This design was run with a modified .lib file in place of the original IHP SG13G2 PDK's. Gate delays, capacitances and power were changed (see the excerpt below), so these are not the results of the original IHP SG13G2. The PDK's .lef, .gds and wire RC files are unchanged.

File: src/rtl/fanout_branch_sequencer.sv
`default_nettype none
// +--------------------------------------------------------------------------+
// | fanout_branch_sequencer: staggered on/off sequencing of buffer branches   |
// | Rev 1.0                                                                   |
// +--------------------------------------------------------------------------+
module fanout_branch_sequencer #(
  parameter int NUM_BRANCHES = 4,
  parameter int STAGGER      = 3,
  parameter int GW           = 4
) (
  input  logic                    clk,
  input  logic                    rst,
  input  logic                    en_req,
  input  logic [NUM_BRANCHES-1:0] branch_mask,
  output logic [NUM_BRANCHES-1:0] branch_en,
  output logic                    busy,
  output logic                    all_on,
  output logic                    all_off,
  output logic                    done
);

  typedef enum logic [1:0] {
    S_OFF       = 2'd0,
    S_RAMP_UP   = 2'd1,
    S_ON        = 2'd2,
    S_RAMP_DOWN = 2'd3
  } state_t;

  localparam logic [GW-1:0] c_g_max = GW'(STAGGER - 1);
  localparam logic [GW-1:0] c_g_one = GW'(1);

  state_t                  state_q, state_d;
  logic [NUM_BRANCHES-1:0] en_q, en_d;
  logic [NUM_BRANCHES-1:0] mask_q, mask_d;
  logic [GW-1:0]           g_q, g_d;
  logic                    done_q, done_d;
  logic                    busy_q, all_on_q, all_off_q;
  logic                    w_allowed;
  logic [NUM_BRANCHES-1:0] w_up_bit, w_dn_bit, w_first_bit;

  function automatic logic [NUM_BRANCHES-1:0] lowest_bit(input logic [NUM_BRANCHES-1:0] v);
    lowest_bit = '0;
    for (int i = NUM_BRANCHES - 1; i >= 0; i--) begin
      if (v[i]) lowest_bit = NUM_BRANCHES'(1) << i;
    end
  endfunction

  function automatic logic [NUM_BRANCHES-1:0] highest_bit(input logic [NUM_BRANCHES-1:0] v);
    highest_bit = '0;
    for (int i = 0; i < NUM_BRANCHES; i++) begin
      if (v[i]) highest_bit = NUM_BRANCHES'(1) << i;
    end
  endfunction

  assign w_allowed   = (g_q == c_g_max);
  assign w_up_bit    = lowest_bit(mask_q & ~en_q);
  assign w_dn_bit    = highest_bit(en_q);
  assign w_first_bit = lowest_bit(branch_mask);

  always_comb begin
    state_d = state_q;
    en_d    = en_q;
    mask_d  = mask_q;
    done_d  = 1'b0;

    case (state_q)
      S_OFF: begin
        if (en_req && (branch_mask != '0) && w_allowed) begin
          mask_d  = branch_mask;
          en_d    = w_first_bit;
          state_d = (w_first_bit == branch_mask) ? S_ON : S_RAMP_UP;
          done_d  = (w_first_bit == branch_mask);
        end
      end
      S_RAMP_UP, S_RAMP_DOWN: begin
        if (en_req) begin
          state_d = S_RAMP_UP;
          if (w_allowed) begin
            en_d = en_q | w_up_bit;
            if ((en_q | w_up_bit) == mask_q) begin
              state_d = S_ON;
              done_d  = 1'b1;
            end
          end
        end else begin
          state_d = S_RAMP_DOWN;
          if (w_allowed) begin
            en_d = en_q & ~w_dn_bit;
            if ((en_q & ~w_dn_bit) == '0) begin
              state_d = S_OFF;
              done_d  = 1'b1;
            end
          end
        end
      end
      default: begin
        if (!en_req && w_allowed) begin
          en_d    = en_q & ~w_dn_bit;
          state_d = ((en_q & ~w_dn_bit) == '0) ? S_OFF : S_RAMP_DOWN;
          done_d  = ((en_q & ~w_dn_bit) == '0);
        end
      end
    endcase

    // The latched mask only lives for one power-up/power-down cycle.
    if (state_d == S_OFF) mask_d = '0;

    if (en_d != en_q)     g_d = '0;
    else if (w_allowed)   g_d = g_q;
    else                  g_d = g_q + c_g_one;
  end

  always_ff @(posedge clk or posedge rst) begin
    if (rst) begin
      state_q   <= S_OFF;
      en_q      <= '0;
      mask_q    <= '0;
      g_q       <= c_g_max;
      done_q    <= 1'b0;
      busy_q    <= 1'b0;
      all_on_q  <= 1'b0;
      all_off_q <= 1'b1;
    end else begin
      state_q   <= state_d;
      en_q      <= en_d;
      mask_q    <= mask_d;
      g_q       <= g_d;
      done_q    <= done_d;
      busy_q    <= (state_d == S_RAMP_UP) || (state_d == S_RAMP_DOWN);
      all_on_q  <= (state_d == S_ON);
      all_off_q <= (state_d == S_OFF);
    end
  end

  assign branch_en = en_q;
  assign busy      = busy_q;
  assign all_on    = all_on_q;
  assign all_off   = all_off_q;
  assign done      = done_q;

endmodule
`default_nettype wire

File: config.mk
export PLATFORM = ihp-sg13g2
export DESIGN_NAME = fanout_branch_sequencer
export DESIGN_NICKNAME = d
export VERILOG_FILES = /design/src/rtl/fanout_branch_sequencer.sv
export SDC_FILE = /design/constraint.sdc
export NUM_CORES = 1
export LEC_CHECK = 0
export ABC_AREA = 1
export BUFFER_PORTS_ARGS = -buffer_cell sg13g2_buf_2
export CORE_MARGIN = 20
export CORE_UTILIZATION = 52
export DETAILED_ROUTE_END_ITERATION = 8
export GPL_TIMING_DRIVEN = 0
export LIB_FILES = /design/modified/sg13g2_stdcell_typ_1p20V_25C.lib
export PLACE_DENSITY = 0.76
export SLEW_MARGIN = 20
export SYNTH_ARGS = -nofsm -noshare
export SYNTH_HDL_FRONTEND = slang
export SYNTH_SLANG_ARGS = --single-unit
File: constraint.sdc
create_clock -name clk -period 0.8 [get_ports clk]
set_clock_uncertainty 0.1 [all_clocks]
set_input_delay 0.04 -clock clk [delete_from_list [all_inputs] [get_ports clk]]
set_output_delay 0.04 -clock clk [all_outputs]
set_load 0.01 [all_outputs]
File: ihp-sg13g2_excerpts/config.mk
# Some lines of ihp-sg13g2/config.mk
# A value set with ?= is a default, which the design's own settings replace.
export DONT_USE_CELLS += \
sg13g2_lgcp_1 \
sg13g2_sighold \
sg13g2_slgcp_1 \
sg13g2_dfrbp_2
export MIN_ROUTING_LAYER    ?= Metal2
export MAX_ROUTING_LAYER    ?= Metal5
File: ihp-sg13g2_excerpts/tech.lef
# Some lines of ihp-sg13g2/lef/sg13g2_tech.lef
LAYER Metal2
  TYPE ROUTING ;
  DIRECTION VERTICAL ;
  PITCH 0.48 ;
  WIDTH 0.20 ;
END Metal2
LAYER Metal3
  TYPE ROUTING ;
  DIRECTION HORIZONTAL ;
  PITCH 0.42 ;
  WIDTH 0.20 ;
END Metal3
LAYER Metal4
  TYPE ROUTING ;
  DIRECTION VERTICAL ;
  PITCH 0.48 ;
  WIDTH 0.20 ;
END Metal4
LAYER Metal5
  TYPE ROUTING ;
  DIRECTION HORIZONTAL ;
  PITCH 0.42 ;
  WIDTH 0.20 ;
END Metal5
# Some lines of ihp-sg13g2/lef/sg13g2_stdcell.lef
SITE CoreSite
  CLASS CORE ;
  SIZE 0.48 BY 3.78 ;
END CoreSite
File: ihp-sg13g2_excerpts/setRC.tcl
# Some lines of ihp-sg13g2/setRC.tcl
# Resistance in kohm and capacitance in pF, per um of wire. Final timing uses extracted values instead.
set_layer_rc -layer Metal2 -resistance 2.53519E-03 -capacitance 1.69121E-04
set_layer_rc -layer Metal3 -resistance 1.54329E-03 -capacitance 1.82832E-04
set_layer_rc -layer Metal4 -resistance 6.31424E-04 -capacitance 1.66454E-04
set_layer_rc -layer Metal5 -resistance 6.84051E-04 -capacitance 8.57431E-05
set_wire_rc -signal -resistance 2.07259E-03 -capacitance 1.73072E-04
set_wire_rc -clock -resistance 2.48603E-03 -capacitance 1.44812E-04
File: ihp-sg13g2_excerpts/modified/cells.lib
/* modified .lib: these are not the original PDK's values */
/* An excerpt, not the whole library; the values are the modified ones that the flow read. It holds,
   for a selection of cell families, the type with the most instances after synthesis of run 1. Some
   cells of the worst setup path after layout of run 1 are included. Delay tables are given for some
   arcs of that path, cut to the rows and columns near its slews and loads. Where several tables fit
   an arc's edges, the slowest sets its delay; tables that set no delay on this path are left out.
   The other tables are samples, cut to their first index points. Other cells, attributes and tables
   are omitted. */
/* /design/modified/sg13g2_stdcell_typ_1p20V_25C.lib (modified) */
library (sg13g2_stdcell_typ_1p20V_25C) {
  delay_model : table_lookup;
  capacitive_load_unit (1,pf);
  leakage_power_unit : "1pW";
  time_unit : "1ns";
  voltage_unit : "1V";
  nom_voltage : 1.2;
  power_lut_template (POWER_7x7ds1) {
    variable_1 : input_transition_time;
    variable_2 : total_output_net_capacitance;
  }
  lu_table_template (TIMING_DELAY_7x7ds1) {
    variable_1 : input_net_transition;
    variable_2 : total_output_net_capacitance;
  }
  power_lut_template (passive_POWER_7x1ds1) {
    variable_1 : input_transition_time;
  }
  cell (sg13g2_a21oi_1) {
    area : 9.072;
    cell_leakage_power : 157.978;
    pin (Y) {
      direction : "output";
      function : "!((A1*A2)+B1)";
      timing () {
        related_pin : "A1";
        timing_sense : negative_unate;
        timing_type : combinational;
        cell_rise (TIMING_DELAY_7x7ds1) {
          index_1 ("0.0186, 0.0966, 0.174");
          index_2 ("0.001, 0.0234");
          values ( \
            "0.027677, 0.105435", \
            "0.0428622, 0.124586", \
            "0.0511746, 0.140687" \
          );
        }
      }
    }
    pin (A1) {
      direction : "input";
      capacitance : 0.00379754;
    }
    pin (A2) {
      direction : "input";
      capacitance : 0.00384236;
    }
    pin (B1) {
      direction : "input";
      capacitance : 0.00362665;
    }
  }
  cell (sg13g2_buf_1) {
    area : 7.2576;
    pin (X) {
      direction : "output";
      function : "A";
      timing () {
        related_pin : "A";
        timing_sense : positive_unate;
        timing_type : combinational;
        cell_rise (TIMING_DELAY_7x7ds1) {
          index_1 ("0.0186, 0.0966");
          index_2 ("0.001, 0.0234");
          values ( \
            "0.0268385, 0.0622701", \
            "0.0448061, 0.0805831" \
          );
        }
      }
    }
    pin (A) {
      direction : "input";
      capacitance : 0.00237656;
    }
  }
  cell (sg13g2_buf_4) {
    area : 14.5152;
    cell_leakage_power : 640.973;
    pin (X) {
      direction : "output";
      function : "A";
    }
    pin (A) {
      direction : "input";
      capacitance : 0.00388726;
    }
  }
  cell (sg13g2_dfrbpq_1) {
    area : 48.9888;
    cell_leakage_power : 684.091;
    pin (Q) {
      direction : "output";
      function : "IQ";
    }
    pin (CLK) {
      direction : "input";
      capacitance : 0.00340671;
      internal_power () {
        rise_power (passive_POWER_7x1ds1) {
          index_1 ("0.0186, 0.0966");
          values ( \
            "0.0121515, 0.0117266" \
          );
        }
      }
    }
    pin (D) {
      direction : "input";
      capacitance : 0.00174613;
    }
    pin (RESET_B) {
      direction : "input";
      capacitance : 0.00625659;
    }
    ff (IQ,IQN) {
      clear : "RESET_B'";
      clocked_on : "CLK";
      next_state : "D";
    }
  }
  cell (sg13g2_dfrbpq_2) {
    area : 50.8032;
    pin (Q) {
      direction : "output";
      function : "IQ";
      timing () {
        related_pin : "CLK";
        timing_sense : non_unate;
        timing_type : rising_edge;
        cell_fall (TIMING_DELAY_7x7ds1) {
          index_1 ("0.0186, 0.0966");
          index_2 ("0.001, 0.0468");
          values ( \
            "0.0900698, 0.123751", \
            "0.110361, 0.144004" \
          );
        }
      }
    }
    pin (CLK) {
      direction : "input";
      capacitance : 0.00341824;
    }
    pin (D) {
      direction : "input";
      capacitance : 0.00175063;
    }
    pin (RESET_B) {
      direction : "input";
      capacitance : 0.00631079;
    }
    ff (IQ,IQN) {
      clear : "RESET_B'";
      clocked_on : "CLK";
      next_state : "D";
    }
  }
  cell (sg13g2_inv_1) {
    area : 5.4432;
    cell_leakage_power : 175.149;
    pin (Y) {
      direction : "output";
      function : "!(A)";
    }
    pin (A) {
      direction : "input";
      capacitance : 0.00275275;
    }
  }
  cell (sg13g2_inv_2) {
    area : 7.2576;
    pin (Y) {
      direction : "output";
      function : "!(A)";
      timing () {
        related_pin : "A";
        timing_sense : negative_unate;
        timing_type : combinational;
        cell_fall (TIMING_DELAY_7x7ds1) {
          index_1 ("0.0186, 0.0966");
          index_2 ("0.001, 0.0468, 0.078");
          values ( \
            "0.0150534, 0.0623502, 0.0923557", \
            "0.0297697, 0.102007, 0.134885" \
          );
        }
      }
    }
    pin (A) {
      direction : "input";
      capacitance : 0.00544788;
    }
  }
  cell (sg13g2_nand2_1) {
    area : 7.2576;
    cell_leakage_power : 143.805;
    pin (Y) {
      direction : "output";
      function : "!(A*B)";
      timing () {
        related_pin : "A";
        timing_sense : negative_unate;
        timing_type : combinational;
        cell_rise (TIMING_DELAY_7x7ds1) {
          index_1 ("0.0186, 0.0966");
          index_2 ("0.001, 0.0234");
          values ( \
            "0.0204462, 0.0781743", \
            "0.039335, 0.116562" \
          );
        }
      }
      internal_power () {
        related_pin : "B";
        rise_power (POWER_7x7ds1) {
          index_1 ("0.0186, 0.0966, 0.174");
          index_2 ("0.001, 0.0234");
          values ( \
            "0.00164961, 0.00177438", \
            "0.0015206, 0.00165926", \
            "0.00161898, 0.00160711" \
          );
        }
      }
    }
    pin (A) {
      direction : "input";
      capacitance : 0.00274163;
    }
    pin (B) {
      direction : "input";
      capacitance : 0.00282921;
    }
  }
  cell (sg13g2_nor2_1) {
    area : 7.2576;
    cell_leakage_power : 160.042;
    pin (Y) {
      direction : "output";
      function : "!(A+B)";
    }
    pin (A) {
      direction : "input";
      capacitance : 0.0040441;
    }
    pin (B) {
      direction : "input";
      capacitance : 0.00388235;
    }
  }
  cell (sg13g2_nor2_2) {
    area : 10.8864;
    pin (Y) {
      direction : "output";
      function : "!(A+B)";
      timing () {
        related_pin : "B";
        timing_sense : negative_unate;
        timing_type : combinational;
        cell_rise (TIMING_DELAY_7x7ds1) {
          index_1 ("0.0186, 0.0966");
          index_2 ("0.001, 0.0234, 0.039");
          values ( \
            "0.0201896, 0.0645562, 0.0942338", \
            "0.0335302, 0.0866073, 0.116951" \
          );
        }
      }
    }
    pin (A) {
      direction : "input";
      capacitance : 0.00771842;
    }
    pin (B) {
      direction : "input";
      capacitance : 0.00745375;
    }
  }
  cell (sg13g2_o21ai_1) {
    area : 9.072;
    cell_leakage_power : 167.165;
    pin (Y) {
      direction : "output";
      function : "!((A1+A2)*B1)";
      timing () {
        related_pin : "A2";
        timing_sense : negative_unate;
        timing_type : combinational;
        cell_fall (TIMING_DELAY_7x7ds1) {
          index_1 ("0.0186, 0.0966");
          index_2 ("0.001, 0.0234");
          values ( \
            "0.0204476, 0.06951", \
            "0.0325341, 0.0877453" \
          );
        }
      }
      timing () {
        related_pin : "B1";
        timing_sense : negative_unate;
        timing_type : combinational;
        when : "(!A1 * A2)";
        cell_fall (TIMING_DELAY_7x7ds1) {
          index_1 ("0.0186, 0.0966, 0.174");
          index_2 ("0.001, 0.0234");
          values ( \
            "0.0158769, 0.0652189", \
            "0.0266857, 0.0857506", \
            "0.0324254, 0.103302" \
          );
        }
      }
      internal_power () {
        related_pin : "B1";
        rise_power (POWER_7x7ds1) {
          index_1 ("0.0186, 0.0966");
          index_2 ("0.001, 0.0234");
          values ( \
            "0.00265826, 0.00346437", \
            "0.00241752, 0.00309389" \
          );
        }
      }
    }
    pin (A1) {
      direction : "input";
      capacitance : 0.00354013;
    }
    pin (A2) {
      direction : "input";
      capacitance : 0.00350763;
    }
    pin (B1) {
      direction : "input";
      capacitance : 0.00337011;
    }
  }
  cell (sg13g2_xnor2_1) {
    area : 14.5152;
    cell_leakage_power : 344.738;
    pin (Y) {
      direction : "output";
      function : "!(A^B)";
      timing () {
        related_pin : "A";
        timing_sense : non_unate;
        timing_type : combinational;
        cell_rise (TIMING_DELAY_7x7ds1) {
          index_1 ("0.0186, 0.0966, 0.174");
          index_2 ("0.001, 0.0234");
          values ( \
            "0.0310058, 0.106257", \
            "0.0467045, 0.124592", \
            "0.0564569, 0.140429" \
          );
        }
      }
    }
    pin (A) {
      direction : "input";
      capacitance : 0.00736454;
    }
    pin (B) {
      direction : "input";
      capacitance : 0.00666569;
    }
  }
}
Results with the modified .lib:
## After elaboration in Yosys (flattened, before gate mapping)

Index checks and enable logic that the tools add are counted.

- Flip-flop bits (word level): 18
- Bits in latches: 0
- Bits in writable memories: 0
- Memory bits (read-only): 0
- Input port bits: 7
- Output and inout bits: 8
- Word-level logic and storage cells: 77
- Memories: 0

- $add $sub $neg: 1
- Multipliers: 0
- Div/mod/pow operators: 0
- $lt $le $gt $ge: 0
- Equality and inequality tests: 10
- Shifts and indexed selects: 0
- Multiplexer cells: 40
- Bitwise gates (word level): 5
- Reductions and logical operators: 13

Operators by type and width:

| operator | count |
|---|---|
| 4-bit two-way mux | 21 |
| 2-bit two-way mux | 8 |
| 4-bit AND | 2 |
| 4-bit equality test | 2 |
| 1-bit two-way mux | 8 |
| 4-bit NOT | 2 |
| 4-bit case mux with 2 select lines | 1 |
| 2-bit equality test, second input constant | 3 |
| 4-bit by 1-bit adder with 4-bit output, second input constant | 1 |
| 2-bit by 1-bit equality test with 1-bit output, second input constant | 2 |
| 4-bit by 2-bit equality test with 1-bit output, second input constant | 1 |
| 2-bit zero test | 2 |
| 4-bit zero test | 1 |
| 4-bit inequality test | 1 |
| 4-bit bitwise OR | 1 |
| 2-bit case mux with 2 select lines | 1 |
| 2-bit nonzero test | 2 |
| 4-bit nonzero test | 1 |
| 1-bit logical AND | 3 |
| 2-bit by 1-bit inequality test with 1-bit output, second input constant | 1 |
| 1-bit case mux with 2 select lines | 1 |
| 2-bit AND reduction | 1 |
| 2-bit OR reduction | 1 |
| 1-bit zero test | 1 |
| 1-bit logical OR | 1 |

## Longest topological paths before layout

Gate-level depths: netlist of run 1.

- Word-level depth: 15
- Depth in mapped cells: 10
- Depth with buffers taken out: 10

## Worst setup path after synthesis of run 1

OpenSTA, ideal clock, no wires.

- Kind: register to register
- From: reg en_q[1] (netlist: branch_en[1])
- To: reg all_off_q (netlist: all_off)
- Library setup time: 63 ps
- Data arrival time: 590 ps
- Data required time: 637 ps
- Slack: 47 ps
- Cell stages (with the launch flop): 10
- Buffers on the path: 0
- Period minus slack after synthesis: 753 ps
- Path through: dfrbpq_1 inv_1 nand2_1 a21oi_1 nor3_1 o21ai_1 o21ai_1 o21ai_1 nor2b_2 inv_1

- Word-level cells in the longest chain between the ends: 11
- Elaborated cells between the ends (all ways): 20
- Classes of those cells: eq/ne: 1; mux: 12; bitwise: 5; reduce/logical: 2

RTL lines:

| element | RTL line | source |
|---|---|---|
| start, declared | 33 | `logic [NUM_BRANCHES-1:0] en_q, en_d;` |
| start signal, assigned | 125 | `en_q <= en_d;` |
| 4-bit NOT or 4-bit two-way mux (tied branches) | 56, 51 |  |
| 4-bit AND or 4-bit two-way mux (tied branches) | 56, 51 |  |
| 4-bit two-way mux, on equally long branches | 44, 51 |  |
| 4-bit two-way mux or 4-bit NOT (tied branches) | 44, 89, 99 |  |
| 4-bit bitwise OR or 4-bit AND (tied branches) | 80, 89, 99 |  |
| 4-bit equality test or 4-bit zero test (tied branches) | 80, 89, 99 |  |
| 2-bit two-way mux, on equally long branches | 80, 89, 99 |  |
| 2-bit two-way mux, on equally long branches | 78, 87 |  |
| 2-bit two-way mux | 76 | `if (en_req) begin` |
| 2-bit case mux with 2 select lines (*) | 66 | `case (state_q)` |
| via state_d[0] | 32 | `state_t state_q, state_d;` |
| 2-bit zero test (*) | 131 | `all_off_q <= (state_d == S_OFF);` |
| end signal, assigned | 131 |  |
| end, declared | 37 | `logic busy_q, all_on_q, all_off_q;` |

The timed path passes the listed nets; every way through them passes the cells marked *.
A chain may end at the register's enable or synchronous reset.

## Final worst setup path of run 1

- From: reg g_q[0]
- To: reg mask_q[3]

- Word-level cells in the longest chain between the ends: 7
- Elaborated cells between the ends (all ways): 14
- Classes of those cells: eq/ne: 1; mux: 7; reduce/logical: 6

RTL lines:

| element | RTL line | source |
|---|---|---|
| start, declared | 35 | `logic [GW-1:0] g_q, g_d;` |
| start signal, assigned | 118 | `g_q <= c_g_max;` |
| start signal, assigned | 127 | `g_q <= g_d;` |
| 4-bit by 2-bit equality test with 1-bit output (*) | 55 | `assign w_allowed = (g_q == c_g_max);` |
| 2-bit two-way mux, or another cell as far along | 87 | `if (w_allowed) begin` |
| 2-bit two-way mux, on equally long branches | 76, 68, 97 |  |
| 2-bit case mux with 2 select lines (*) | 66 |  |
| via state_d[0] | 32 |  |
| 2-bit zero test (*) | 106 | `if (state_d == S_OFF) mask_d = '0;` |
| 2-bit nonzero test (no source line) | -- |  |
| 2-bit AND reduction (no source line) | -- |  |
| end signal, assigned | 126 | `mask_q <= mask_d;` |
| end, declared | 34 | `logic [NUM_BRANCHES-1:0] mask_q, mask_d;` |

Marked as above.

## The excerpt's cells in the synthesized netlist of run 1

Cells by type:

| library cell | count | area (sq um) |
|---|---|---|
| nand2_1 | 24 | 174.2 |
| o21ai_1 | 22 | 199.6 |
| inv_1 | 18 | 98.0 |
| dfrbpq_1 | 17 | 832.8 |
| nor2_1 | 16 | 116.1 |
| a21oi_1 | 11 | 99.8 |
| nor2_2 | 7 | 76.2 |
| xnor2_1 | 4 | 58.1 |
| buf_4 | 2 | 29.0 |
| inv_2 | 2 | 14.5 |
| other types (14) | 31 | 346.4 |
| all cells | 154 | 2044.7 |

## Worst setup path after layout of run 1, arc by arc

With extracted wires. A load is pins plus wire; the timer also models wire resistance, so a delay can differ from the table's value at that load.

- Kind: register to register
- Clock arrival at the launching flip-flop: 0.0999 ns

Arc by arc:

| library cell | arc | edges | input wire delay (ns) | input slew (ns) | fanout | load (pF) | arc delay (ns) |
|---|---|---|---|---|---|---|---|
| dfrbpq_2 | CLK to Q | rise to fall | 0.0000 | 0.0338 | 4 | 0.0228 | 0.1099 |
| nor2_2 | B to Y | fall to rise | 0.0003 | 0.0257 | 3 | 0.0145 | 0.0485 |
| buf_1 | A to X | rise to rise | 0.0001 | 0.0491 | 1 | 0.0066 | 0.0427 |
| inv_2 | A to Y | rise to fall | 0.0001 | 0.0198 | 1 | 0.0079 | 0.0224 |
| nor2b_2 | A to Y | fall to rise | 0.0001 | 0.0155 | 2 | 0.0083 | 0.0334 |
| o21ai_1 | B1 to Y | rise to fall | 0.0001 | 0.0334 | 1 | 0.0080 | 0.0339 |
| nor3_2 | C to Y | fall to rise | 0.0000 | 0.0330 | 1 | 0.0069 | 0.0502 |
| o21ai_1 | B1 to Y | rise to fall | 0.0001 | 0.0514 | 2 | 0.0179 | 0.0606 |
| o21ai_1 | A2 to Y | fall to rise | 0.0004 | 0.0641 | 2 | 0.0121 | 0.0810 |
| o21ai_1 | A2 to Y | rise to fall | 0.0001 | 0.0792 | 2 | 0.0163 | 0.0664 |
| nor2b_2 | A to Y | fall to rise | 0.0004 | 0.0589 | 5 | 0.0296 | 0.0850 |
| o21ai_1 | A2 to Y | rise to fall | 0.0007 | 0.0908 | 1 | 0.0031 | 0.0369 |

- Data arrival time: 0.7731 ns
- Data required time: 0.7376 ns
- Slack: -0.0355 ns

Results with the modified .lib:
==> results of run 1 <==
## layer usage
layer / up-vias / wire (µm) / global-route usage (%)
Metal5: - / 0 / 0
Metal1: 652 / - / -
Metal2: 610 / 2570 / 17.47
Metal4: 0 / 573 / 0.3201
Metal3: 84 / 2038 / 9.840
## worst max path at each step
stage,start,end,slack (ns),depth (start not counted)
2_1_floorplan,branch_en[1]$_DFF_PP0_,all_off$_DFF_PP1_,0.05,9
3_3_place_gp,branch_en[1]$_DFF_PP0_,all_off$_DFF_PP1_,-0.08,9
3_5_place_dp,branch_en[1]$_DFF_PP0_,all_off$_DFF_PP1_,-0.12,9
4_1_cts,g_q[0]$_DFFE_PP0P_,mask_q[3]$_DFFE_PP0P_,-0.005,8
5_1_grt,branch_en[2]$_DFF_PP0_,mask_q[0]$_DFFE_PP0P_,-0.10,9
6_report,g_q[0]$_DFFE_PP0P_,mask_q[3]$_DFFE_PP0P_,-0.04,11
## registers in the layout, summed over array words and instances (netlist names)
register and flops:
state_q 1, busy 1, branch_en 4, all_on 1, done 1, mask_q 4
g_q 4, all_off 1
## synth_stat cells
| master | count |
|---|---|
| nor4_1 | 1 |
| a21oi_1 | 11 |
| xnor2_1 | 4 |
| nor2b_1 | 2 |
| nand4_1 | 1 |
| nor3_2 | 2 |
| nand2_1 | 24 |
| inv_2 | 2 |
| nor2b_2 | 3 |
| nand2_2 | 4 |
| inv_1 | 18 |
| nand3_1 | 6 |
| xor2_1 | 1 |
| nor3_1 | 4 |
| nor2_2 | 7 |
| a21oi_2 | 1 |
| nor2_1 | 16 |
| inv_4 | 1 |
| a22oi_1 | 3 |
| dfrbpq_1 | 17 |
| nand2b_2 | 1 |
| buf_4 | 2 |
| a221oi_1 | 1 |
| o21ai_1 | 22 |
## power by group
group          switching, mW  total [mW]  internal (mW)
clock network          0.243       0.525          0.281
logic                  0.992        1.80          0.807
registers              0.257        2.10           1.84
total                   1.49        4.42           2.93
## worst max-delay path, delay by kind of cell (launching register included)
family	cells	cell delay, ns
AOI/OAI and AO/OA	5	0.28
buffers and inverters	2	0.06
DFF	1	0.11
and+or+nand+nor	4	0.21
## cell type report
cell class	instances	area, µm²	area share [%]
multi-input cells	114	1116	40.20
plain buffers	2	29.03	1.046
flip-flops and latches	17	851.0	30.65
repair buffers	60	549.8	19.80
inverters	21	141.5	5.098
clock buffers	8	88.91	3.203
## stage by stage
step | hold WS (ns) | instance area [µm²] | worst slack (ns) | total power [mW]
final | 0.05508 | 2776 | -0.03549 | 4.419
after floorplan | 0.01060 | 2045 | 0.04716 | 3.000
after CTS | 0.02104 | 2591 | -0.004573 | 4.121
after detailed placement | 0.06008 | 2194 | -0.1150 | 3.372
after global placement | 0.05482 | 2172 | -0.07641 | 3.327
after global routing | 0.06333 | 2776 | -0.1008 | 4.654
## cells by family (layout without fill, tap and decap cells)
logic type,Yosys count,after routing
AO/OA/AOI/OAI,38,38
XOR/XNOR,5,5
buffers and inverters,23,91
flip-flops,17,17
AND/OR/NAND/NOR,71,71
## timing repair
action                     in CTS  in global routing
setup endpoints to repair       9                 10
hold buffers                    5                  0
resized for setup              16                 17
pin swaps                      12                 14
hold endpoints to repair        6                  0
setup buffers                  23                 17
==> impl_results.md, run 1 <==
* Kind of end point of the critical path: register
* Tot GR Track Use at 6.643%
* Critical path startpoint category: register
* Dominant cell type by area after synthesis: dfrbpq_1
* Slowest CP cell: dfrbpq_2
* Ys Warns at 1
* Max_slew headroom at 93.82%
* Pwr Density at 1592 mW/mm²
* Vias in the first global route at 1270
* DR pass1 iterations at 4
* CP max stage delay at 0.11 ns
* Flop2flop setup slack at -0.04 ns
* Share of cells above drive strength 1 at 36.94%
* Tapcells at 0
* Setup TNS Final at -0.1821 ns
* Post-DP HPWL at 3139 µm
* Root buf cell: buf_2
* Final Cycle Share at 104.4%
* Clk pin slew, worst setup/hold paths at 0.03 ns
* Min-delay src: branch_mask[1]
* Min cycle time layout at 0.8355 ns
* Effective utilization at floorplan at 57.79%
* Top-area cell type share of the netlist area at 40.73%
* Leakage at 125.4 nW
* Worst EP arrival at 0.77 ns
* Critical Path Most Common Cell: o21ai_1
* Die area at 0.01055 mm²
* Max clock buf depth at 2
* Port bufs at 14
* Area of the mapped netlist at 0.002045 mm²
* Max-cap viol count at 0
* Synth Register Bits at 17
* Die W at 102.7 µm
* Routed wire per std cell at 23.34 µm
* Reg-to-Reg End: mask_q[3]$_DFFE_PP0P_
* Worst setup margin at -0.03549 ns
* Failing checks: setup timing
* WHS Endpoint: branch_en[1]$_DFF_PP0_
* Post-synthesis compound-gate area fraction at 17.65%
* Die Y at 102.7 µm
* Max-fanout violation count at 0
* Inst Count DP at 171
* Drt total wl at 5182 µm
* Clk Latency, worst-skew pair at 0.10 ns
* R2r startpoint: g_q[0]$_DFFE_PP0P_
* Site Rows at 15
* Outcome: finished with violations
* H-tree levels at 2
* Initial DRC count at 195
* Main combinational cell family by area after synthesis: simple AND/OR/NAND/NOR gates
* Total grt overflow at 0
* DRC errors left at 0
* Mean Syn Cell Area at 13.28 µm²
* R2r worst-path depth at 11
* Hold WC Path Type: in2reg
* Most frequent cells in the layout: buf_1 (31), buf_2 (26), o21ai_1 (22)
* Fmax at 1197 MHz
* Cts bufs inserted at 5
* CTS tree: built
* Crit path cell chain: nor2_2 > buf_1 > inv_2 > nor2b_2 > o21ai_1 > nor3_2 > o21ai_1 > o21ai_1 > o21ai_1 > nor2b_2 > o21ai_1
* Mux share of post-synthesis cell area at 0%
* Hold depth at 4
* Crit-path max FO at 5
* CORE AREA at 0.003538 mm²
* Slew Limit Fails at 0
* Initial antenna violation count at 0
* Syn Inst Count at 154
* Pin count of the biggest net entering global routing at 9
* RSZ-0062 raised after global routing: true
* Ports at 15
* Avg Vias per Cell at 6.063
* Post-layout net count at 228
* Commonest non-fill, non-tap cell in the layout: buf_1
* Critical path type: reg2reg
* Cell variety after synth at 24
* Most area-consuming cells after synthesis: dfrbpq_1 (41%), o21ai_1 (9.8%), nand2_1 (8.5%)
* Syn Nets at 161
* Simple-gate share of the synthesized area at 30.61%
* Final Setup Violations at 6
* Routability congestion estimate from global placement at 0.5070
* Area Overhead vs Synth at 35.76%
* Antenna-violating nets left at 0
* First-pass GRT wire length at 7682 µm
* Fillers at 165
* Measured slew at the worst slew-check pin at 0.1548 ns
* XOR/XNOR Fraction of Synth Area at 3.549%
* Core Util, Final at 78.46%
* Max VDD drop at 0.01384 V
* Post-Layout Cell Count at 222
* Final hold vios at 0
* Antenna fix cells at 0
* WP data required at 0.74 ns
* Register area share after synthesis at 40.73%
* Detailed-route via count at 1346
* Clock sinks at 17
Power figures use the tool's default switching activity.
==> run 2, diff against run 1 <==
--- a/config.mk
+++ b/config.mk
@@ -13,7 +13,9 @@
 export GPL_TIMING_DRIVEN = 0
 export LIB_FILES = /design/modified/sg13g2_stdcell_typ_1p20V_25C.lib
 export PLACE_DENSITY = 0.76
+export SETUP_SLACK_MARGIN = 0.2
 export SLEW_MARGIN = 20
 export SYNTH_ARGS = -nofsm -noshare
 export SYNTH_HDL_FRONTEND = slang
 export SYNTH_SLANG_ARGS = --single-unit
+export TNS_END_PERCENT = 30
==> constraint.sdc (replaced) <==
create_clock -name clk -period 0.8 [get_ports clk]
set_clock_uncertainty 0.1 [all_clocks]
set_input_delay 0.04 -clock clk [delete_from_list [all_inputs] [get_ports clk]]
set_output_delay 0.04 -clock clk [all_outputs]
set_load 0.05 [all_outputs]
Results with the modified .lib:
==> run 2 against run 1 <==
- the run still ends with setup timing unresolved
- critical endpoint is now mask_q[0]$_DFFE_PP0P_
- wire length up 13%
- total power up 10%
- clock power up 2%
- via count up 7.3%
- count of clock-buffer cells in the layout unchanged
- core utilization up 3.7 points
- first-iteration DRC count up 21%
==> impl_results.md, run 2 (same netlist as run 1, synthesis figures left out) <==
* Outcome: finished with violations
* Failing checks: setup timing
* Share of cells above drive strength 1 at 38.36% (+1.4 points)
* Kind of end point of the critical path: register
* Routed wire per std cell at 25.20 µm (+8.0%)
* Avg Vias per Cell at 6.224 (+2.7%)
* Die W at 102.7 µm (unchanged)
* Cts bufs inserted at 5 (unchanged)
* Pwr Density at 1673 mW/mm² (+5.1%)
* Final Cycle Share at 105.7% (+1.3 points)
* Slew Limit Fails at 0 (unchanged)
* R2r startpoint: branch_en[3]$_DFF_PP0_
* Fmax at 1182 MHz (-1.2%)
* Max-fanout violation count at 0 (unchanged)
* Hold depth at 3 (-1)
* Max-cap viol count at 0 (unchanged)
* DR pass1 iterations at 4 (unchanged)
* Most frequent cells in the layout: buf_1 (39), buf_2 (29), o21ai_1 (22)
* Ports at 15 (unchanged)
* Max VDD drop at 0.02487 V (+80%)
* Pin count of the biggest net entering global routing at 9 (unchanged)
* Antenna-violating nets left at 0 (unchanged)
* Tapcells at 0 (unchanged)
* Post-layout net count at 238 (+4.4%)
* Post-Layout Cell Count at 232 (+4.5%)
* Initial DRC count at 235 (+21%)
* WHS Endpoint: branch_en[1]$_DFF_PP0_
* Min-delay src: branch_mask[1]
* Final Setup Violations at 8 (+2)
* Detailed-route via count at 1444 (+7.3%)
* Effective utilization at floorplan at 57.79% (unchanged)
* R2r worst-path depth at 12 (+1)
* First-pass GRT wire length at 7905 µm (+2.9%)
* CTS tree: built
* Measured slew at the worst slew-check pin at 0.1507 ns (-0.004133 ns)
* Max_slew headroom at 93.99% (+0.16 points)
* Initial antenna violation count at 0 (unchanged)
* WP data required at 0.74 ns (about the same)
* Inst Count DP at 172 (+0.58%)
* Vias in the first global route at 1280 (+0.79%)
* Critical path startpoint category: register
* Commonest non-fill, non-tap cell in the layout: buf_1
* Flop2flop setup slack at -0.05 ns (about the same)
* Tot GR Track Use at 6.898% (+0.25 points)
* Clk Latency, worst-skew pair at 0.11 ns (about the same)
* Port bufs at 14 (unchanged)
* Reg-to-Reg End: mask_q[0]$_DFFE_PP0P_
* Min cycle time layout at 0.8459 ns (+0.01038 ns)
* Die Y at 102.7 µm (unchanged)
* Site Rows at 15 (unchanged)
* DRC errors left at 0 (unchanged)
* Crit-path max FO at 6 (+1)
* Final hold vios at 0 (unchanged)
* Worst setup margin at -0.04587 ns (-0.01038 ns)
* Max clock buf depth at 2 (unchanged)
* Drt total wl at 5847 µm (+13%)
* Setup TNS Final at -0.2561 ns (-0.07400 ns)
* Die area at 0.01055 mm² (unchanged)
* Antenna fix cells at 0 (unchanged)
* Fillers at 140 (-15%)
* Clk pin slew, worst setup/hold paths at 0.05 ns (+0.02 ns)
* Post-DP HPWL at 3246 µm (+3.4%)
* Area Overhead vs Synth at 42.24%
* Root buf cell: buf_2
* Hold WC Path Type: in2reg
* Leakage at 119.3 nW (-4.8%)
* RSZ-0062 raised after global routing: true
* Routability congestion estimate from global placement at 0.5072 (about the same)
* CORE AREA at 0.003538 mm² (unchanged)
* Critical path type: reg2reg
* H-tree levels at 2 (unchanged)
* Worst EP arrival at 0.78 ns (about the same)
* Total grt overflow at 0 (unchanged)
* Clock sinks at 17 (unchanged)
run 2: area by class of cell:
type | count | area, µm² | share of cell area (%)
buffer | 2 | 38.10 | 1.310
multi-input combinational | 114 | 1134 | 38.99
sequential | 17 | 851.0 | 29.26
timing repair buffer | 70 | 658.6 | 22.65
clock buffer | 8 | 88.91 | 3.057
inverter | 21 | 137.9 | 4.741
run 2: worst max-delay path by stage:
stage                                start                    end  slack [ns]  cells past startpoint
finish              branch_en[3]$_DFF_PP0_  mask_q[0]$_DFFE_PP0P_       -0.05                     12
global route            g_q[0]$_DFFE_PP0P_     g_q[1]$_DFFE_PP1P_       -0.09                      9
CTS                     g_q[2]$_DFFE_PP0P_      all_off$_DFF_PP1_       0.008                     10
detailed placement      g_q[0]$_DFFE_PP0P_      all_off$_DFF_PP1_       -0.06                     10
global placement        g_q[0]$_DFFE_PP0P_  mask_q[1]$_DFFE_PP0P_       -0.02                      9
floorplan           branch_en[3]$_DFF_PP0_      all_off$_DFF_PP1_        0.05                     10
run 2: worst max-delay path, stage by stage, from the launching register on:
cell	delay, ns
dfrbpq_2	0.11
buf_8	0.04
buf_16	0.03
nor2_2	0.02
o21ai_1	0.07
nor2_2	0.04
buf_1	0.05
nor4_2	0.10
a21oi_1	0.04
o21ai_1	0.05
nor2b_2	0.04
buf_8	0.04
o21ai_1	0.05
run 2: per-layer routing:
layer	wire [µm]	GRT usage, %
Metal2	2794	18.15
Metal3	2232	9.976
Metal4	796	0.6401
Metal5	24	0
run 2: through the flow:
step / power, mW / utilization (%) / hold WS (ns) / area [µm²] / worst slack, ns
finish: 4.865 / 82.21 / 0.008813 / 2908 / -0.04587
global route: 5.060 / 82.21 / 0.01211 / 2908 / -0.09377
CTS: 4.455 / 75.64 / 0.002403 / 2676 / 0.007914
detailed placement: 3.608 / 62.87 / 0.05696 / 2224 / -0.06179
global placement: 3.540 / 62.05 / 0.05609 / 2195 / -0.02196
floorplan: 3.216 / - / 0.01060 / 2068 / 0.04759
run 2: power by group:
part / internal, mW / switching, mW / total (mW)
clock network: 0.282 / 0.252 / 0.534
logic: 0.948 / 1.31 / 2.26
registers: 1.83 / 0.240 / 2.07
run 2: repair_timing:
item | CTS | global route
cloned | 0 | 0
gates resized for setup | 15 | 19
hold endpoints to repair | 4 | 0
setup buffers | 31 | 17
pin swaps | 14 | 24
setup endpoints to repair | 14 | 15
hold buffers | 4 | 0
==> run 3, diff against run 2 <==
--- a/config.mk
+++ b/config.mk
@@ -7,12 +7,12 @@
 export LEC_CHECK = 0
 export ABC_AREA = 1
 export BUFFER_PORTS_ARGS = -buffer_cell sg13g2_buf_2
-export CORE_MARGIN = 20
-export CORE_UTILIZATION = 52
+export CORE_AREA = 20 20 83 86
 export DETAILED_ROUTE_END_ITERATION = 8
+export DIE_AREA = 0 0 103 106
 export GPL_TIMING_DRIVEN = 0
 export LIB_FILES = /design/modified/sg13g2_stdcell_typ_1p20V_25C.lib
-export PLACE_DENSITY = 0.76
+export PLACE_DENSITY = 0.74
 export SETUP_SLACK_MARGIN = 0.2
 export SLEW_MARGIN = 20
 export SYNTH_ARGS = -nofsm -noshare
==> constraint.sdc (replaced) <==
create_clock -name clk -period 1.1 [get_ports clk]
set_clock_uncertainty 0.1 [all_clocks]
set_input_delay 0.055 -clock clk [delete_from_list [all_inputs] [get_ports clk]]
set_output_delay 0.055 -clock clk [all_outputs]
set_load 0.05 [all_outputs]
Results with the modified .lib:
==> run 3 against run 2 <==
- first-iteration DRC count is 31% lower
- the flow now finishes without violations
- largest power group is now registers
- count of clock-buffer cells in the layout unchanged
- critical path type is now in2reg
- design area down 17%
- critical path depth decreased by 3
- register-to-register slack improved by 0.30 ns
- flip-flop and latch count is the same
- sequential share of layout area up 5.3 points
- global-route usage is 1.4 points lower
- die area up 3.5%
- via count is 24% lower
==> impl_results.md, run 3 (same netlist as run 1, synthesis figures left out) <==
* Outcome: completed
* Post-layout net count at 195 (-18%)
* Detailed-route via count at 1101 (-24%)
* Pin count of the biggest net entering global routing at 9 (unchanged)
* Slowest CP cell: dlygate4sd3_1
* Tapcells at 0 (unchanged)
* Crit-path max FO at 5 (-1)
* Commonest non-fill, non-tap cell in the layout: nand2_1
* Cts bufs inserted at 5 (unchanged)
* Initial antenna violation count at 0 (unchanged)
* Setup TNS Final at 0 ns (+0.2561 ns)
* Kind of end point of the critical path: register
* Critical path startpoint category: input port
* Initial DRC count at 163 (-31%)
* Avg Vias per Cell at 5.825 (-6.4%)
* Routability congestion estimate from global placement at 0.4932 (-2.8%)
* Final hold vios at 0 (unchanged)
* Die W at 103 µm (+0.28%)
* Worst EP arrival at 0.80 ns (+0.02 ns)
* Hold WC Path Type: in2async
* Total grt overflow at 0 (unchanged)
* Area Overhead vs Synth at 18.46%
* Clk Latency, worst-skew pair at 0.10 ns (about the same)
* DR pass1 iterations at 4 (unchanged)
* Comb pwr share at 38.0% (-8.4 points)
* Vias in the first global route at 1099 (-14%)
* Clock sinks at 17 (unchanged)
* Max-fanout violation count at 0 (unchanged)
* Min cycle time layout at 0.8684 ns
* Die area at 0.01092 mm² (+3.5%)
* Effective utilization at floorplan at 54.18% (-3.6 points)
* Ports at 15 (unchanged)
* Final Setup Violations at 0 (-8)
* Max clock buf depth at 2 (unchanged)
* H-tree levels at 2 (unchanged)
* Clk pwr share at 12.0% (+1.0 points)
* Die Y at 106 µm (+3.2%)
* Measured slew at the worst slew-check pin at 0.1511 ns (+0.0004096 ns)
* Most frequent cells in the layout: nand2_1 (24), o21ai_1 (22), buf_2 (20)
* Clk pin slew, worst setup/hold paths at 0.03 ns (-0.02 ns)
* DRC errors left at 0 (unchanged)
* CP top delay family: simple AND/OR/NAND/NOR gates
* Flop2flop setup slack at 0.25 ns (+0.30 ns)
* Max VDD drop at 0.006962 V (-72%)
* Max_slew headroom at 93.97% (about the same)
* Design Power at 3.030 mW (-38%)
* CP max stage delay at 0.19 ns (+0.08 ns)
* Site Rows at 16 (+1)
* Critical Path Most Common Cell: nor2b_2
* Max-cap viol count at 0 (unchanged)
* Slew Limit Fails at 0 (unchanged)
* Leakage at 195.2 nW (+64%)
* Buf+Inv Stages, Crit Path at 3 (-1)
* Internal cell power at 1.955 mW (-36%)
* First-pass GRT wire length at 6602 µm (-16%)
* Pwr Density at 1251 mW/mm² (-25%)
* CTS tree: built
* Root buf cell: buf_2
* Port bufs at 14 (unchanged)
* Antenna-violating nets left at 0 (unchanged)
* Sw Share at 35.47% (-1.6 points)
* Critical path type: in2reg
* Final Cycle Share at 78.95%
* Fmax at 1152 MHz
* Drt total wl at 4112 µm (-30%)
* Seq pwr share at 50.0% (+7.4 points)
* WP data required at 1.04 ns (+0.30 ns)
* Crit path cell chain: dlygate4sd3_1 > buf_2 > nand2b_2 > nor2_2 > nor3_2 > nand2_1 > nor2b_2 > nor2b_2 > inv_1
* RSZ-0062 raised after global routing: true
* Post-DP HPWL at 3199 µm (-1.4%)
* Tot GR Track Use at 5.481% (-1.4 points)
* CORE AREA at 0.003774 mm² (+6.7%)
* Antenna fix cells at 0 (unchanged)
* P_sw at 1.075 mW (-40%)
* Routed wire per std cell at 21.76 µm (-14%)
* Share of cells above drive strength 1 at 28.04% (-10 points)
[run 3: changes by cell type in the layout (fill, tap and decap cells not counted), moves of 3 or more]
cell / change
inv_1: +4
buf_1: -31
inv_2: -3
nand2_2: -7
buf_8: -3
dfrbpq_2: -8
dfrbpq_1: +8
nand2_1: +7
buf_2: -9
[run 3: power groups by stage]
stage	logic (mW)	registers, mW	clock network (mW)
finish	1.15	1.52	0.364
global placement	1.06	1.49	0
floorplan	0.725	1.59	0
global route	1.26	1.53	0.395
detailed placement	1.09	1.50	0
CTS	1.11	1.50	0.370
[run 3: final cells by class]
type / count / area [µm²]
flip-flops and latches: 17 / 836.4
repair buffers: 27 / 259.5
fillers: 208 / 1352
clock buffers: 8 / 88.91
inverters: 21 / 127.0
multi-input cells: 114 / 1081
plain buffers: 2 / 29.03
[run 3: final timing paths]
path | from | to | depth (start not counted)
max in group asynchronous | rst | mask_q[0]$_DFFE_PP0P_ | 4
hold / removal | rst | g_q[3]$_DFFE_PP0P_ | 2
setup / recovery | branch_mask[2] | all_off$_DFF_PP1_ | 9
min in group clk | branch_mask[1] | branch_en[1]$_DFF_PP0_ | 3
setup reg to reg | g_q[0]$_DFFE_PP0P_ | all_off$_DFF_PP1_ | 10
hold reg to reg | g_q[2]$_DFFE_PP0P_ | g_q[2]$_DFFE_PP0P_ | 1
[run 3: stage by stage]
| stage | hold WS (ns) | worst slack, ns | util (%) | cells | cell area [µm²] |
|---|---|---|---|---|---|
| final | 0.01087 | 0.2316 | 64.18 | 189 | 2422 |
| after global routing | 0.01152 | 0.1932 | 64.18 | 189 | 2422 |
| after CTS | 0.008960 | 0.2035 | 62.40 | 184 | 2355 |
| after detailed placement | 0.05504 | 0.2111 | 58.13 | 171 | 2194 |
| after global placement | 0.05535 | 0.2210 | 57.55 | 168 | 2172 |
| after floorplan | 0.02560 | 0.2617 | - | 154 | 2045 |
[run 3: repair_timing]
| action | in CTS | in global routing |
|---|---|---|
| resized for setup | 0 | 8 |
| endpoints found under the setup margin | 1 | 6 |
| gates cloned | 0 | 0 |
| setup buffers | 1 | 5 |
| hold buffers | 4 | 0 |
| endpoints found under the hold margin | 4 | 0 |
| pin swaps | 1 | 3 |
[run 3: metal layers]
layer	share of wire (%)	global-route usage [%]	wire length (µm)	up-vias
Metal1	-	-	-	587
Metal2	55	14.71	2260	473
Metal3	41	8.196	1693	41
Metal4	3.8	0	158	0
Metal5	0	0	0	-
